File: src/rtl/perex_pma_tx_if.sv
// PCS-side handshake for the transmit PMA gearbox: 20-bit code-group pairs over valid/ready.
interface perex_pma_tx_if;
  logic [19:0] pcs_tx_data;
  logic        pcs_tx_valid;
  logic        pcs_tx_ready;

  modport master (output pcs_tx_data, output pcs_tx_valid, input pcs_tx_ready);
  modport slave (input pcs_tx_data, input pcs_tx_valid, output pcs_tx_ready);
endinterface

File: src/rtl/perex_pma_tx.sv
// Transmit PMA gearbox: 20-bit pairs in, one 10-bit code group per clock out, low half first.
// Pairs are never split; an empty FIFO is covered with idle fill pairs.
module perex_pma_tx #(
  parameter logic [9:0]  IDLE_LO = 10'b0011111010,
  parameter logic [9:0]  IDLE_HI = 10'b1001000101,
  parameter int unsigned CNT_W   = 16
) (
  input  logic             tx_clk,
  input  logic             tx_rst_n,
  input  logic             tx_enable,
  input  logic             bit_reverse,
  perex_pma_tx_if.slave    pcs,
  output logic [9:0]       pma_tx_data,
  output logic             pma_tx_even,
  output logic             tx_idle_fill,
  output logic             tx_underrun,
  output logic [CNT_W-1:0] underrun_count
);

  // StLead is the mandatory first fill pair after leaving OFF.
  typedef enum logic [1:0] {StOff, StLead, StIdle, StData} state_e;

  state_e state_q, state_d;
  logic   odd_q, odd_d;

  logic [19:0] mem_q [2];
  logic        wr_ptr_q, rd_ptr_q;
  logic [1:0]  cnt_q, cnt_d;
  logic        push, pop, flush;

  logic        sel_fill, start_ur;
  logic [19:0] pair;
  logic [9:0]  hold_q, hold_d;
  logic        hold_rev_q, hold_rev_d, hold_fill_q, hold_fill_d;

  logic [9:0]       data_q, data_d;
  logic             even_q, even_d, fill_q, fill_d, ur_q, ur_d;
  logic [CNT_W-1:0] ucnt_q, ucnt_d;

  function automatic logic [9:0] rev10(input logic [9:0] v, input logic en);
    logic [9:0] r;
    for (int i = 0; i < 10; i++) r[i] = v[9-i];
    return en ? r : v;
  endfunction

  assign pcs.pcs_tx_ready = (cnt_q != 2'd2) && (state_q != StOff);
  assign push             = pcs.pcs_tx_valid && pcs.pcs_tx_ready;
  assign flush            = (state_d == StOff);
  assign cnt_d            = flush ? 2'd0 : cnt_q + 2'(push) - 2'(pop);

  always_ff @(posedge tx_clk) begin
    if (!tx_rst_n) begin
      mem_q[0] <= '0;
      mem_q[1] <= '0;
      wr_ptr_q <= 1'b0;
      rd_ptr_q <= 1'b0;
      cnt_q    <= 2'd0;
    end else begin
      cnt_q <= cnt_d;
      if (flush) begin
        wr_ptr_q <= 1'b0;
        rd_ptr_q <= 1'b0;
      end else begin
        if (push) begin
          mem_q[wr_ptr_q] <= pcs.pcs_tx_data;
          wr_ptr_q        <= ~wr_ptr_q;
        end
        if (pop) rd_ptr_q <= ~rd_ptr_q;
      end
    end
  end

  always_ff @(posedge tx_clk) begin
    if (!tx_rst_n) begin
      state_q <= StOff;
      odd_q   <= 1'b0;
    end else begin
      state_q <= state_d;
      odd_q   <= odd_d;
    end
  end

  always_comb begin
    state_d = state_q;
    if (!odd_q) begin
      unique case (state_q)
        StOff:          if (tx_enable) state_d = StLead;
        StLead:         state_d = tx_enable ? StIdle : StOff;
        StIdle, StData: begin
          if (!tx_enable)        state_d = StOff;
          else if (cnt_q != '0) state_d = StData;
          else                   state_d = StIdle;
        end
        default:        state_d = StOff;
      endcase
    end
    // OFF parks the phase on even so the first pair after enable lands in an even slot.
    odd_d = (state_q == StOff || state_d == StOff) ? 1'b0 : ~odd_q;
  end

  always_comb begin
    pop      = 1'b0;
    sel_fill = 1'b0;
    start_ur = 1'b0;
    if (!odd_q && tx_enable) begin
      case (state_q)
        StLead:         sel_fill = 1'b1;
        StIdle, StData: begin
          if (cnt_q != '0) begin
            pop = 1'b1;
          end else begin
            sel_fill = 1'b1;
            start_ur = (state_q == StData);
          end
        end
        default: ;
      endcase
    end
    pair = sel_fill ? {IDLE_HI, IDLE_LO} : mem_q[rd_ptr_q];

    hold_d      = hold_q;
    hold_rev_d  = hold_rev_q;
    hold_fill_d = hold_fill_q;
    data_d      = '0;
    even_d      = 1'b0;
    fill_d      = 1'b0;
    ur_d        = start_ur;
    if (odd_q) begin
      data_d = rev10(hold_q, hold_rev_q);
      fill_d = hold_fill_q;
    end else if (state_q != StOff && tx_enable) begin
      hold_d      = pair[19:10];
      hold_rev_d  = bit_reverse;
      hold_fill_d = sel_fill;
      data_d      = rev10(pair[9:0], bit_reverse);
      even_d      = 1'b1;
      fill_d      = sel_fill;
    end

    ucnt_d = ucnt_q;
    if (start_ur && ucnt_q != {CNT_W{1'b1}}) ucnt_d = ucnt_q + CNT_W'(1);
  end

  always_ff @(posedge tx_clk) begin
    if (!tx_rst_n) begin
      hold_q      <= '0;
      hold_rev_q  <= 1'b0;
      hold_fill_q <= 1'b0;
      data_q      <= '0;
      even_q      <= 1'b0;
      fill_q      <= 1'b0;
      ur_q        <= 1'b0;
      ucnt_q      <= '0;
    end else begin
      hold_q      <= hold_d;
      hold_rev_q  <= hold_rev_d;
      hold_fill_q <= hold_fill_d;
      data_q      <= data_d;
      even_q      <= even_d;
      fill_q      <= fill_d;
      ur_q        <= ur_d;
      ucnt_q      <= ucnt_d;
    end
  end

  assign pma_tx_data    = data_q;
  assign pma_tx_even    = even_q;
  assign tx_idle_fill   = fill_q;
  assign tx_underrun    = ur_q;
  assign underrun_count = ucnt_q;

endmodule

File: src/flat_wrapper.sv
// flat-port wrapper written by rule: the top's interface ports become plain ports
module perex_pma_tx_flat 
#(
  parameter logic [9:0]  IDLE_LO = 10'b0011111010,
  parameter logic [9:0]  IDLE_HI = 10'b1001000101,
  parameter int unsigned CNT_W   = 16
)
  (tx_clk, tx_rst_n, tx_enable, bit_reverse, pma_tx_data, pma_tx_even, tx_idle_fill, tx_underrun, underrun_count, pcs_pcs_tx_data, pcs_pcs_tx_valid, pcs_pcs_tx_ready);
  perex_pma_tx_if pcs_i ();
  input  logic tx_clk;
  input  logic tx_rst_n;
  input  logic tx_enable;
  input  logic bit_reverse;
  output logic [9:0] pma_tx_data;
  output logic pma_tx_even;
  output logic tx_idle_fill;
  output logic tx_underrun;
  output logic [CNT_W-1:0] underrun_count;
  input wire logic [$bits(pcs_i.pcs_tx_data)-1:0] pcs_pcs_tx_data;
  input wire logic [$bits(pcs_i.pcs_tx_valid)-1:0] pcs_pcs_tx_valid;
  output wire logic [$bits(pcs_i.pcs_tx_ready)-1:0] pcs_pcs_tx_ready;
  assign pcs_i.pcs_tx_data = pcs_pcs_tx_data;
  assign pcs_i.pcs_tx_valid = pcs_pcs_tx_valid;
  assign pcs_pcs_tx_ready = pcs_i.pcs_tx_ready;
  perex_pma_tx #(.IDLE_LO(IDLE_LO), .IDLE_HI(IDLE_HI), .CNT_W(CNT_W)) u_core (.tx_clk(tx_clk), .tx_rst_n(tx_rst_n), .tx_enable(tx_enable), .bit_reverse(bit_reverse), .pcs(pcs_i), .pma_tx_data(pma_tx_data), .pma_tx_even(pma_tx_even), .tx_idle_fill(tx_idle_fill), .tx_underrun(tx_underrun), .underrun_count(underrun_count));
endmodule
File: config.mk
export PLATFORM = ihp-sg13g2
export DESIGN_NAME = perex_pma_tx_flat
export DESIGN_NICKNAME = d
export VERILOG_FILES = /design/src/rtl/perex_pma_tx_if.sv /design/src/rtl/perex_pma_tx.sv /design/src/flat_wrapper.sv
export SDC_FILE = /design/constraint.sdc
export NUM_CORES = 1
export LEC_CHECK = 0
export ABC_AREA = 1
export BUFFER_PORTS_ARGS = -buffer_cell sg13g2_buf_2
export CORE_AREA = 18 18 136 139
export DETAILED_ROUTE_END_ITERATION = 12
export DIE_AREA = 0 0 154 157
export MAX_ROUTING_LAYER = Metal4
export PLACE_DENSITY_LB_ADDON = 0.1
export SETUP_SLACK_MARGIN = 0.02
export SYNTH_ARGS = -nofsm -noshare
export SYNTH_HDL_FRONTEND = slang
export SYNTH_SLANG_ARGS = --single-unit
File: constraint.sdc
create_clock -name tx_clk -period 2.2 [get_ports tx_clk]
set_clock_uncertainty 0.1 [all_clocks]
set_input_delay 0.44 -clock tx_clk [delete_from_list [all_inputs] [get_ports tx_clk]]
set_output_delay 0.44 -clock tx_clk [all_outputs]
set_load 0.01 [all_outputs]
# Word-level counts from Yosys, hierarchy flattened
# Memory sizes are Yosys's and may differ from the RTL's. A register that Yosys moved wholly into a read port is not among the register bits.
# Cells that the tools add are included.
# Widths: inputs -> output; s select.
[word_totals]
reg_bits = 48
memories = 1
input_bits = 25
elab_cells = 76
ramBits = 40
[memory_table]
columns = ["memory", "depth", "width", "read_ports", "rd_ports_with_merged_regs", "wr", "line", "rtl"]
rows = [
  ["u_core.mem_q", 2, 20, 1, 1, 2, "perex_pma_tx.sv:26", "logic [19:0] mem_q [2];"],
]
[classes]
n_bitwise = 4
n_eq_ne = 5
reduce_logical = 17
n_mux = 33
add_sub_neg = 3
[ops]
columns = ["op", "n"]
rows = [
  ["$mux 10", 4],
  ["$mux 20", 2],
  ["$mux 1", 21],
  ["$reduce_or 20->1", 1],
  ["$add 16x1->16 const B", 1],
  ["$ne 16x16->1 const B", 1],
  ["$mux 2", 4],
  ["$reduce_or 2->1", 4],
  ["$pmux 2 s3", 1],
  ["$logic_and 1x1->1", 5],
  ["$eq 2x2->1 const B", 2],
  ["$logic_not 2->1", 2],
  ["$not 1->1", 4],
  ["$reduce_bool 2->1", 2],
  ["$add 2x1->2", 1],
  ["$eq 2x1->1 const B", 1],
  ["$ne 2x2->1 const B", 1],
  ["$pmux 1 s2", 1],
  ["$reduce_and 2->1", 1],
  ["$sub 2x1->2", 1],
  ["$logic_not 1->1", 1],
  ["$logic_or 1x1->1", 1],
]

# Logic depth before layout (Yosys ltp)
# Gate-level depths: netlist of run 1.
[logic_depth]
word_depth = 11
ltp_mapped = 13
ltp_nobuf = 11

# Worst setup path before layout of run 1
# OpenSTA, ideal clock, no wires.
[synth_timing]
kind = "register -> register"
start = "register u_core.ucnt_q[0] (netlist: u_core.underrun_count[0])"
end = "register u_core.ucnt_q[0] (netlist: u_core.underrun_count[0])"
arrival_ps = 1516
required_ps = 1982
synth_period_minus_slack_ps = 1734
stages_incl_launch_ff = 13
slack_ps = 466
cell_sequence = "dfrbpq_1 > nand2_2 > nor3_2 > nand4_1 > nor3_2 > nand4_1 > nor3_2 > nand3_1 > buf_4 > nand2_2 > inv_8 > nor2_2 > nor2_2"
[synth_between]
elab_chain_cells = 2
elab_cells_between_ends = 3
[synth_lines]
columns = ["element", "line", "rtl"]
rows = [
  ["start, declared", "perex_pma_tx.sv:38", "logic [CNT_W-1:0] ucnt_q, ucnt_d;"],
  ["start signal, assigned", "perex_pma_tx.sv:162", "ucnt_q <= ucnt_d;"],
  ["parallel branches: the longest is 2 deep, another holds $add 16x1->16", "--", ""],
]
# Several ways; the timed one is not identified.
# A chain may end at the register's enable or synchronous reset.

# Final worst setup path of run 1
[layout_timing]
start = "register u_core.ucnt_q[0] (netlist: u_core.underrun_count[0])"
end = "register u_core.ucnt_q[1] (netlist: u_core.underrun_count[1])"
# The elaborated chain is that of the path after synthesis.

==> results by stage, run 1 <==
Run status:
- The run finished, with violations left.
- The final reports fail on max-fanout violations.

CTS:
- The number of hold buffers added after CTS is 0.
- The clock insertion delay at the later pin of the skew report is 0.34 ns.
- The cell chosen for the clock root is sg13g2_buf_4.
- The number of H-tree branching levels is 4.
- The number of CTS-inserted buffers is 17.
- Clock tree synthesis found a total of 89 sinks.
- The TritonCTS clock tree is done.
- The number of buffers on the longest clock path is 2.
- The clock slew at the register clock pins of the worst setup and hold paths is 0.03 ns.

Power:
- The total internal power is roughly 2.8 mW.
- Of the total power, registers draw 0.668.
- The combinational cell fraction of total power is 0.045.
- The total design power is 3.355 mW.
- The clock network power share is 0.287.
- The areal power density over the cells is 345.5 nW/um2.
- The worst-case IR drop observed on VDD is roughly 0.0049 V.
- The leakage power of the design is 301.7 nW.
- The net switching power of the design is 0.5146 mW.
- The switching portion of total power is 0.1534.

Layout:
- In the final layout, the share of cells above drive strength 1 is 0.1626.
- The number of diodes is 0.
- The count of filler cells inserted in the layout is 671.
- The finished cells cover between 9000 and 10000 um2.
- In the final design database the tool counted slightly above 700 nets.
- The layout-stage area growth over the synthesis result is 22.98%.

Drt:
- The via count of the routed design is 3664.
- The ratio of routed vias to standard cells is between 5 and 6.
- Dividing the detail-routed wire length by the instance count gives ~20 um.
- The number of design rule violations left after detail routing is 0.
- The first-pass iteration count of the detailed router is 6.
- The first routing iteration left around 230 violations.
- The count of nets left with antenna violations after detail routing is 0.
- The routed wire length on Metal3 is 5.785 mm.
- In the final routing, the length of wire on Metal2 measures about 7.6 mm.
- The total wirelength of the detailed-routed design is 13.71 mm.
- The routed design uses 286 um of Metal4 wire.

Critical path:
- The category of the most critical setup path is flip-flop to flip-flop.
- Walking the worst path, the cells encountered are nand2_2, nor3_2, nand4_1, buf_2, nor3_2, nand4_1, nor3_2, nand3_1, nand2_2, inv_8, buf_1, nor2_2, nor2_2.
- The maximum single-stage delay on the critical path is 0.23 ns.
- The startpoint type of the worst setup path is a flip-flop.
- Of all nets on the critical path, the largest fanout is 6.
- The master of the slowest instance on the critical path is sg13g2_dfrbpq_2.
- The data required time at the worst endpoint is approximately 2.3 ns.
- The cell repeated most along the worst path is sg13g2_nor3_2.
- The endpoint class of the critical path is a flip-flop.
- The data arrival time at the worst-slack endpoint is 2.20 ns.

Yosys:
- Of the synthesized area, sequential elements account for 0.5522.
- In this run, synthesis produced a sequential element count of 89.
- The dominant register cell in the synthesized netlist is sg13g2_dfrbpq_1.
- The area of the mapped netlist is 7896 um2.
- The synthesized netlist cell count is 493.
- After synthesis, the netlist uses 29 different library cells.
- For this run, the number of Yosys warnings is 1.
- A synthesized cell averages 16.02 um2.

Timing:
- The final count of hold timing violations is 0.
- The worst path needs 2.072 ns of the cycle, external delays included.
- The fmax is 482.6 MHz.
- The tightest hold margin is 0.1885 ns.
- The number of max-fanout violations in the final report is 1.
- Setup violations remaining at the end of the flow were counted as 0.
- The ratio of final minimum period to clock period is 0.9418.
- For the pin with the worst max-slew slack, the measured transition is ~0.4 ns.
- Headroom to the max-slew limit came out at 0.8361.
- The final setup slack of the worst path is about 0.13 ns.
- The setup total negative slack is 0 ns.
- The number of pins exceeding their max-slew limit in the final report was 0.

Floorplanning:
- The floorplan has 31 rows.
- The die is 154 um wide.
- The flow inserted 0 tap cells.
- The initial utilization of the core area, before any placement, comes to 0.5730.
- The die is 157 um tall.
- The total area inside the core boundary comes to 13780 um2.
- The area of the die is 24180 um2.
- The total I/O pin count is 55.

Placed design:
- The count of buffers inserted at the top-level ports is 54.
- The congestion estimate from routability-driven global placement came to 0.5802.
- The post-placement cell area is ~9100 um2.
- Detailed placement ended at an HPWL of 10.50 mm.
- The worst slack at placement is between 0.08 and 0.09 ns.

Job:
- Max-cap violations in this run came to 0.

Global routing:
- The initial antenna violation count is 0.
- The wire length of the first global-routing pass is between 20 and 25 mm.
- The total overflow left after global routing is 0.
- The number of global-route vias before repair is around 3700.
- Entering global routing, the biggest net connects 17 pins.
- The global-route total usage across every layer is 0.1117.

Min path:
- The tightest min-delay check is of the flip-flop to flip-flop type.
==> cells by family (layout without fill, tap and decap cells) <==
group / count (synthesis) / after routing / synth area share
compound gates: 109 / 109 / 0.1342
xor+xnor: 13 / 13 / 0.02390
flops: 89 / 89 / 0.5522
buf+inv: 76 / 184 / 0.06411
other cells: 1 / 89 / 0.0009191
mux: 8 / 8 / 0.01838
simple gates: 197 / 197 / 0.2063
==> registers in the layout, summed over array words and instances (netlist names), named ones only <==
register / flops
u_core.tx_idle_fill: 1
u_core.hold_q: 10
u_core.odd_q: 1
u_core.hold_rev_q: 1
u_core.state_q: 2
u_core.mem_q: 40
u_core.wr_ptr_q: 1
u_core.hold_fill_q: 1
u_core.cnt_q: 2
u_core.pma_tx_data: 10
u_core.tx_underrun: 1
u_core.underrun_count: 16
u_core.pma_tx_even: 1
u_core.rd_ptr_q: 1
==> power by group through the flow <==
stage / Sequential (mW) / Clock [mW] / Combinational [mW]
detailed placement: 2.27 / 0 / 0.148
CTS: 2.24 / 0.984 / 0.148
global placement: 2.26 / 0 / 0.144
finish: 2.24 / 0.962 / 0.151
floorplan: 2.26 / 0 / 0.0955
global route: 2.24 / 1.06 / 0.172
==> cells in the final DEF, fill, tap and decap left out, types with 7 or more instances in the layout <==
cell / n
sg13g2_inv_1: 53
sg13g2_nand3_1: 20
sg13g2_a221oi_1: 8
sg13g2_nand2b_1: 8
sg13g2_buf_1: 48
sg13g2_dfrbpq_1: 87
sg13g2_tiehi: 89
sg13g2_nand2_1: 86
sg13g2_nor2b_1: 7
sg13g2_xnor2_1: 12
sg13g2_nor3_1: 7
sg13g2_nor2_1: 38
sg13g2_o21ai_1: 63
sg13g2_a21oi_1: 31
sg13g2_buf_8: 18
sg13g2_mux2_1: 8
sg13g2_buf_2: 58
sg13g2_nor2_2: 16
==> final timing paths <==
check / from / cells past startpoint / slack (ns) / endpoint
setup / recovery: u_core.underrun_count[0] / 13 / 0.13 / u_core.underrun_count[1]
hold / removal: u_core.mem_q[0][14] / 2 / 0.19 / u_core.mem_q[0][14]
setup reg to reg: u_core.underrun_count[0] / 13 / 0.13 / u_core.underrun_count[1]
hold reg to reg: u_core.mem_q[0][14] / 2 / 0.19 / u_core.mem_q[0][14]
==> synthesized netlist by cell type (2+ instances only) <==
master | number | area [um2]
sg13g2_nand4_1 | 3 | 32.66
sg13g2_nand2_1 | 86 | 624.2
sg13g2_nand2_2 | 4 | 43.55
sg13g2_nand3_1 | 20 | 181.4
sg13g2_xnor2_1 | 12 | 174.2
sg13g2_nand2b_1 | 8 | 72.58
sg13g2_a21oi_2 | 4 | 58.06
sg13g2_nor2_2 | 16 | 174.2
sg13g2_a22oi_1 | 3 | 32.55
sg13g2_and2_1 | 4 | 36.29
sg13g2_nor3_1 | 7 | 63.50
sg13g2_dfrbpq_1 | 89 | 4360
sg13g2_a21oi_1 | 31 | 281.2
sg13g2_buf_1 | 23 | 166.9
sg13g2_a221oi_1 | 8 | 116.1
sg13g2_nor2b_1 | 7 | 63.50
sg13g2_nor2_1 | 38 | 275.8
sg13g2_nor3_2 | 3 | 48.99
sg13g2_o21ai_1 | 63 | 571.5
sg13g2_inv_2 | 2 | 14.52
sg13g2_buf_2 | 2 | 18.14
sg13g2_mux2_1 | 8 | 145.2
sg13g2_inv_1 | 46 | 250.4
==> timing repair <==
item	in CTS	in global routing
setup buffers	0	20
endpoints found under the setup margin	0	12
gates resized for setup	0	4
==> final cells by class <==
type | count | area [um2] | area share
clock inverter | 7 | 38.10 | 0.003924
multi-input combinational | 327 | 3023 | 0.3113
tie | 89 | 645.9 | 0.06652
timing repair buffer | 111 | 965.3 | 0.09940
inverter | 49 | 283.0 | 0.02915
sequential | 89 | 4364 | 0.4494
clock buffer | 17 | 391.9 | 0.04036
==> metal layers <==
| layer | global-route usage | part of all wire | up-vias |
|---|---|---|---|
| Metal5 | - | 0 | - |
| Metal4 | 0.0001944 | 0.021 | 0 |
| Metal3 | 0.1235 | 0.42 | 56 |
| Metal2 | 0.2074 | 0.56 | 1637 |
| Metal1 | - | - | 1971 |
==> critical path: cells and delay by family (launching register included) <==
kind                   cells  cell delay [ns]
buffers and inverters      3             0.34
flip-flops                 1             0.23
AND/OR/NAND/NOR           10             1.28
==> through the flow <==
step | std cells | util
5_1_grt | 689 | 0.7047
3_3_place_gp | 645 | 0.6623
2_1_floorplan | 581 | -
4_1_cts | 669 | 0.6935
3_5_place_dp | 645 | 0.6623
6_report | 689 | 0.7047
No activity file was read; power rests on OpenSTA's default activity.
==> run 2, diff against run 1 <==
--- a/config.mk
+++ b/config.mk
@@ -5,7 +5,6 @@
 export SDC_FILE = /design/constraint.sdc
 export NUM_CORES = 1
 export LEC_CHECK = 0
-export ABC_AREA = 1
 export BUFFER_PORTS_ARGS = -buffer_cell sg13g2_buf_2
 export CORE_AREA = 18 18 136 139
 export DETAILED_ROUTE_END_ITERATION = 12
==> constraint.sdc (replaced) <==
create_clock -name tx_clk -period 2 [get_ports tx_clk]
set_clock_uncertainty 0.1 [all_clocks]
set_input_delay 0.4 -clock tx_clk [delete_from_list [all_inputs] [get_ports tx_clk]]
set_output_delay 0.4 -clock tx_clk [all_outputs]
set_load 0.01 [all_outputs]
==> run 2 against run 1 <==
The flow still finishes with violations (max-fanout violations). Count of clock-buffer cells in the layout unchanged. Combinational power about the same. Global-route usage up 0.070 points. Cell count down 5.7%.
==> results by stage, run 2 <==
Yosys:
- The cell count after synthesis came out at 476.
- The cell with the most instances after synthesis is sg13g2_nand2_1.
- Sorting the synthesized cells by area gives the leading types as sg13g2_dfrbpq_1 55%, sg13g2_nand2_1 9.1%, sg13g2_o21ai_1 9.1%, sg13g2_a21oi_1 3.3%, sg13g2_nor2_1 2.6%.
- The total of warnings raised by yosys is 1.
- The synthesized design spends more area on one cell type than any other, namely sg13g2_dfrbpq_1.
- The dominant register cell in the synthesized netlist is sg13g2_dfrbpq_1.
- After synthesis the cells add up to 7880 um2.
- Of the post-synthesis cell area, the dominant cell type holds 0.5533.
- The number of distinct library cell variants in the gate-level netlist after synthesis is 32.
- Sorting the synthesized cells by how often they occur yields 99 x sg13g2_nand2_1, 89 x sg13g2_dfrbpq_1, 79 x sg13g2_o21ai_1.
- The post-synthesis sequential area ratio is 0.5533.
- The number of register bits inferred by synthesis is between 80 and 90.
- A synthesized cell averages 16.55 um2.

Placed design:
- The global placement routability congestion is 0.6006.
- During placement, the flow inserted port buffers numbering 54.
- Counting tap cells, the placed design contains a total of 626 instances.
- The wire-length estimate of the detail-placed layout is 10.70 mm.
- The placed instances occupy a cell area of 9085 um2.

Global routing:
- The initial antenna violation count came to 0.
- The Metal3 track demand over resource is 0.1219.
- Summed over all layers, the global routing overflow is 0.
- The number of global-route vias before repair is between 3000 and 4000.
- The Metal4 usage is 0.
- In the global route stage, Metal2 resource usage came out at 0.2121.
- The first global-routing pass estimated 22.02 mm of wire.
- After global routing, the most crowded layer is Metal2.
- Entering global routing, the biggest net connects 17 pins.
- The global-route total usage across every layer is 0.1124.

Critical path:
- The worst setup path is captured at a flip-flop.
- At the worst endpoint, the arrival time is 1.63 ns.
- Along the worst path, the maximum fanout reaches 8.
- The maximum single-stage delay on the critical path is 0.28 ns.
- The kind of cell with the highest combined delay on the critical path is simple AND/OR/NAND/NOR gates.
- The slowest stage of the critical path is the sg13g2_nand3_1 cell.
- STA puts the critical path data required time at 2.11 ns.
- The critical path is of the flip-flop to flip-flop type.
- The startpoint type of the worst setup path is a flip-flop.
- The critical path contains buffers and inverters numbering 2 combined.
- The critical path goes through or2_1, nand3_1, nor3_2, buf_8, buf_2, nand2_1, o21ai_1.

Job:
- The tool flagged a number of max-cap violations equal to 0.

Drt:
- The number of design rule violations left after detail routing is 0.
- The first-pass iteration count of the detailed router is 4.
- The detailed router placed 3475 vias in this run.
- The routed wire length per instance is 20.72 um.
- The starting DRC count in detailed routing is 219.
- In the final routing, the length of wire on Metal2 measures 7.196 mm.
- In the routed layout, each cell is associated on average with a via count of 5.346.
- After detailed routing, the Metal3 layer carries just under 6 mm of wire.
- The count of nets left with antenna violations after detail routing is 0.
- The total wirelength of the detailed-routed design is 13.47 mm.
- After detailed routing, the Metal4 layer carries 423 um of wire.

Timing:
- In the finished design, the share of the clock period the worst path needs comes to 0.7622.
- The number of max-fanout violations in the final report came to 1.
- The number of pins exceeding their max-slew limit in the final report is 0.
- The tightest hold margin is 0.1277 ns.
- The actual slew at the worst max-slew pin is roughly 0.32 ns.
- The final count of hold timing violations is 0.
- Setup repair after global routing left no endpoint under its margin.
- The final-report setup violation count is 0.
- Based on the critical path, the design can be clocked at up to about 660 MHz.
- The setup total negative slack is 0 ns.
- For the finished layout, the period the worst path requires is 1.524 ns.
- The relative slew slack is 0.8735.

CTS:
- The number of hold buffers added after CTS is 0.
- The clock passes through at most 2 buffers.
- The cell chosen for the clock root is sg13g2_buf_4.
- After clock tree synthesis, the repair step resized 0 gates.
- The clock insertion delay at the later pin of the skew report is between 0.3 and 0.4 ns.
- The number of H-tree branching levels is 4.
- The number of CTS-inserted buffers is 17.
- The clock slew at the register clock pins of the worst setup and hold paths is 0.03 ns.
- TritonCTS built the clock tree.
- The tree built by TritonCTS fans out to 89 sinks.
- The post-CTS repair timing setup buffer count is 0.

Floorplanning:
- The area of the core is 13780 um2.
- The floorplan step set the die width to about 150 um.
- The die is around 160 um tall.
- The initial standard-cell utilization of the core is 0.5718.
- During tapcell insertion the tool placed 0 well taps.
- The area of the die is between 20000 and 25000 um2.
- The total I/O pin count is 55.
- Row generation in the floorplan step produced 31 rows.

Layout:
- The number of diodes is 0.
- The register with the most flip-flops in the layout has 40 of them.
- Of the cells placed in the final design, the portion with a size suffix greater than 1 is 0.1308.
- The layout-stage area growth over the synthesis result is 20.75%.
- The final net count is 670.
- The top cell types in the final layout, fill and taps aside, are 99 x sg13g2_nand2_1, 89 x sg13g2_dfrbpq_1, 89 x sg13g2_tiehi, 79 x sg13g2_o21ai_1, 58 x sg13g2_buf_2.
- The commonest non-fill, non-tap cell in the layout is sg13g2_nand2_1.
- The top register by number of flip-flops is u_core.mem_q.
- After the flow finishes, the layout carries non-filler instances totaling 650.
- The finished cells cover 9515 um2.

Run status:
- The final reports fail on max-fanout violations.
- The run finished, with violations left.

Power:
- The total design power is about 3.7 mW.
- The peak supply drop is 0.004461 V.
- The analysis attributes to cell leakage a power of a little over 300 nW.
- The areal power density over the cells is between 300 and 400 nW/um2.

Min path:
- The class of the tightest hold or removal check is input pin to flip-flop.
==> run 2: final timing paths <==
check	to	cells after the start	startpoint	slack, ns
hold / removal	u_core.mem_q[0][3]	3	pcs_pcs_tx_data[3]	0.13
setup / recovery	u_core.mem_q[0][12]	7	u_core.state_q[1]	0.48
setup reg to reg	u_core.mem_q[0][12]	7	u_core.state_q[1]	0.48
hold reg to reg	u_core.mem_q[0][13]	2	u_core.mem_q[0][13]	0.19
==> run 2: final cells by class <==
type,instances,area [um2]
clock buffer,17,391.9
clock inverter,7,38.10
fill,688,4266
inverter,7,39.92
multi-input combinational,345,3197
sequential,89,4360
tie,89,645.9
timing repair buffer,96,841.9
==> run 2: cell families after synthesis <==
logic type,Yosys count,share of synthesized area
AND/OR/NAND/NOR,207,0.2192
AO/OA/AOI/OAI,116,0.1363
flip-flops,89,0.5533
buffers and inverters,41,0.04007
XOR/XNOR,12,0.02211
multiplexers,10,0.02809
other,1,0.0009210
==> run 2: worst register-to-register path, stage by stage (launching register included) <==
cell and delay [ns]:
sg13g2_dfrbpq_1 0.23, sg13g2_or2_1 0.16, sg13g2_nand3_1 0.28, sg13g2_nor3_2 0.25
sg13g2_buf_8 0.15, sg13g2_buf_2 0.12, sg13g2_nand2_1 0.07, sg13g2_o21ai_1 0.04
==> run 2: power breakdown <==
group / switching [mW] / internal (mW)
clock: 0.440 / 0.613
combinational: 0.0933 / 0.0542
sequential: 0.0146 / 2.45
total: 0.548 / 3.12
==> run 2: per-layer routing <==
| metal | part of all wire | vias up |
|---|---|---|
| Metal1 | - | 1923 |
| Metal2 | 0.53 | 1485 |
| Metal3 | 0.43 | 67 |
| Metal4 | 0.031 | 0 |
| Metal5 | 0 | - |
==> run 2: through the flow <==
| step | setup WS [ns] | utilization |
|---|---|---|
| floorplan | 0.6181 | - |
| global placement | 0.3679 | 0.6593 |
| detailed placement | 0.3225 | 0.6593 |
| CTS | 0.4541 | 0.6905 |
| global route | 0.2531 | 0.6905 |
| finish | 0.4755 | 0.6905 |
==> run 3, diff against run 2 <==
--- a/config.mk
+++ b/config.mk
@@ -6,9 +6,9 @@
 export NUM_CORES = 1
 export LEC_CHECK = 0
 export BUFFER_PORTS_ARGS = -buffer_cell sg13g2_buf_2
-export CORE_AREA = 18 18 136 139
+export CORE_AREA = 18 18 143 146
 export DETAILED_ROUTE_END_ITERATION = 12
-export DIE_AREA = 0 0 154 157
+export DIE_AREA = 0 0 161 164
 export MAX_ROUTING_LAYER = Metal4
 export PLACE_DENSITY_LB_ADDON = 0.1
 export SETUP_SLACK_MARGIN = 0.02
==> constraint.sdc (replaced) <==
create_clock -name tx_clk -period 1.3 [get_ports tx_clk]
set_clock_uncertainty 0.1 [all_clocks]
set_input_delay 0.26 -clock tx_clk [delete_from_list [all_inputs] [get_ports tx_clk]]
set_output_delay 0.26 -clock tx_clk [all_outputs]
set_load 0.01 [all_outputs]
==> run 3 against run 2 <==
The run still ends with max-fanout violations unresolved. First-iteration DRC count fell by 26%. Utilization fell by 0.90 points. Flip-flop and latch count did not move. Register-to-register slack got worse by 0.44 ns. Cell count rose by 10%. Routed wire length rose by 6.4%. Setup slack got worse by 0.44 ns. Fmax rose by 21%. Total power rose by 56%. Global-route usage fell by 0.81 points.
==> results by stage, run 3 (synthesis gave the netlist of run 2 again) <==
Global routing:
- For this run, global-route usage on Metal2 was measured as 0.1925.
- The global routing stage identified its most utilized layer as Metal2.
- For this run, global-route usage on Metal4 was measured as 0.
- The number of global-route vias before repair was 3737.
- The pin count of the biggest net entering global routing is 17.
- In the global route stage, Metal3 resource usage came out at 0.1164.
- The global-route total usage across every layer is 0.1043.
- The overall overflow remaining after global route is 0.
- The wire length of the first global-routing pass is 22.68 mm.
- The initial antenna violation count is 0.

Power:
- The total internal power is 4.851 mW.
- For this design the ratio of total power to cell area is 541.2 nW/um2.
- After layout, the design draws a total of ~5.7 mW.
- Of the total power, the share spent switching nets is 0.1517.
- Of the total power, the clock network draws 0.286.
- The share of total power dissipated in sequential elements is 0.663.
- The leakage power of the design is 371.1 nW.
- The net switching power of the design is 0.8676 mW.
- The combinational cell fraction of total power is 0.052.
- The peak supply drop is 0.008201 V.

Critical path:
- The category of the most critical setup path is flip-flop to flip-flop.
- The maximum single-stage delay on the critical path is 0.23 ns.
- The master of the slowest instance on the critical path is sg13g2_nor3_2.
- The kind of cell with the highest combined delay on the critical path is simple AND/OR/NAND/NOR gates.
- The highest fanout seen on the critical path is 6.
- The buffer and inverter count on the worst path is 0.
- At the worst endpoint, the arrival time is about 1.4 ns.
- The startpoint identified for the worst register-to-register timing path is u_core.odd_q.
- The data required time at the worst endpoint is 1.39 ns.
- Tracing the worst setup path back leads to its startpoint at u_core.odd_q.
- STA classifies the critical path endpoint as a flip-flop.
- The startpoint type of the worst setup path is a flip-flop.
- Traced cell by cell, the critical path runs through nand3b_1, nor3_2, and2_2, nand3_1, a221oi_1.

CTS:
- TritonCTS built the clock tree.
- The cell chosen for the clock root is sg13g2_buf_4.
- The number of buffers on the longest clock path is 2.
- The number of H-tree branching levels is 4.
- After clock tree synthesis, the clock-pin slew on the worst setup and hold paths is 0.04 ns.
- CTS saw 89 sinks.
- The number of CTS-inserted buffers is 17.
- At the later pin of the worst-skew pair, clock insertion delay measures approximately 0.33 ns.

Timing:
- Setup repair after global routing could not meet its margin everywhere.
- The clock period could shrink to roughly 1.3 ns.
- The ratio of final minimum period to clock period is 0.9732.
- The number of max-fanout violations in the final report is 1.
- The number of pins exceeding their max-slew limit in the final report was 0.
- Setup violations remaining at the end of the flow were counted as 0.
- The final setup slack of the worst path is around 0.035 ns.
- The relative slew slack is 0.9130.
- For this run, the top clock speed supported by timing is just under 800 MHz.
- The final count of hold timing violations came to 0.
- At the pin with the least slew margin, the transition time is about 0.22 ns.

Floorplanning:
- The die is 164 um tall.
- The well tap count is 0.
- The area of the die is ~26000 um2.
- After floorplanning, the core was sized to cover 15510 um2.
- The initial standard-cell utilization of the core is 0.5081.
- 55 I/O pins were placed.
- The number of core rows is 33.
- The die is 161 um wide.

Drt:
- The routed wire length per instance is 19.97 um.
- The via count of the routed design is 3704.
- After the first detailed-routing iteration, the DRC count stood at 163.
- The count of nets left with antenna violations once routing finished came out at 0.
- Using the TritonRoute via totals, the vias-per-cell ratio works out to 5.159.
- After detailed routing, the number of remaining DRC violations is 0.
- The total wirelength of the detailed-routed design is 14.34 mm.
- For this run, the detailed router's first-pass iteration total came to 4.

Job:
- The number of maximum-capacitance violations is 0.

Layout:
- The top cell types in the final layout, fill and taps aside, are 93 x sg13g2_nand2_1, 89 x sg13g2_tiehi, 83 x sg13g2_dfrbpq_1, 79 x sg13g2_o21ai_1, 64 x sg13g2_buf_1.
- The area used by multi-input combinational logic is between 3000 and 4000 um2.
- The layout-stage area growth over the synthesis result is 34.10%.
- The fraction of layout instances using a drive strength above 1 is 0.1699.
- The register with the most flip-flops in the layout has 40 of them.
- Counting flops per register, the top entry is u_core.mem_q.
- The layout has between 700 and 800 filler cells.
- The post-route core utilization is 0.6814.
- Registers take ~4400 um2.
- The net count of the finished layout is 738.
- The cell area after layout is around 11000 um2.
- The number of diodes is 0.
- Leaving out fill and tap cells, the most frequent cell in the layout is sg13g2_nand2_1.

Placed design:
- The global placement routability congestion is 0.5962.
- The worst slack at placement is -0.04079 ns.
- The post-detailed-placement half-perimeter wirelength is about 11 mm.
- In this run the cell area measured after placement is 9413 um2.
- The count of buffers inserted at the top-level ports is 54.

Min path:
- In this run the most critical hold path is launched from tx_enable.
- The class of the tightest hold or removal check is input pin to flip-flop.

Run status:
- The flow ran to the end, but the final reports show violations.
- The checks that failed: max-fanout violations.
-- run 3: per-stage QoR --
step / hold WS (ns) / TNS, ns / std cells
floorplan: 0.1700 / 0 / 564
global placement: 0.1804 / -0.01428 / 649
CTS: 0.1094 / 0 / 696
detailed placement: 0.1869 / -0.1344 / 649
global route: 0.1444 / -0.8100 / 718
finish: 0.1306 / 0 / 718
-- run 3: what timing repair did --
| item | in CTS | in global routing |
|---|---|---|
| hold endpoints to repair | 37 | 0 |
| pin swaps | 2 | 11 |
| hold buffers | 20 | 0 |
| endpoints found under the setup margin | 26 | 35 |
| resized for setup | 4 | 24 |
| setup buffers | 3 | 22 |
-- run 3: worst register-to-register path: cells and delay by family (launching register included) --
kind	cells	stage delay, ns
compound gates	1	0.14
flops	1	0.21
simple gates	4	0.67
-- run 3: layer usage --
metal	wire, um	part of all wire
Metal2	7818	0.55
Metal4	267	0.019
Metal3	6248	0.44
Metal5	0	0
-- run 3: cell type report --
class                           instances  area share
Sequential cell                        89      0.4136
Multi-Input combinational cell        345      0.3082
Timing Repair Buffer                  164      0.1726
Tie cell                               89     0.06113
Clock buffer                           17     0.03709
Inverter                                7    0.003777
Clock inverter                          7    0.003606
-- run 3: path summary, 6_finish.rpt --
kind | to | slack [ns] | cells past startpoint
max | u_core.underrun_count[14] | 0.03 | 5
min | u_core.state_q[0] | 0.13 | 4
max reg2reg | u_core.underrun_count[14] | 0.03 | 5
min reg2reg | u_core.mem_q[1][7] | 0.20 | 2
-- run 3: power groups by stage --
stage / clock, mW / sequential [mW] / combinational, mW
after floorplan: 0 / 3.82 / 0.153
after global placement: 0 / 3.83 / 0.232
after detailed placement: 0 / 3.83 / 0.236
after CTS: 1.67 / 3.79 / 0.276
after global routing: 1.79 / 3.79 / 0.329
final: 1.63 / 3.79 / 0.295
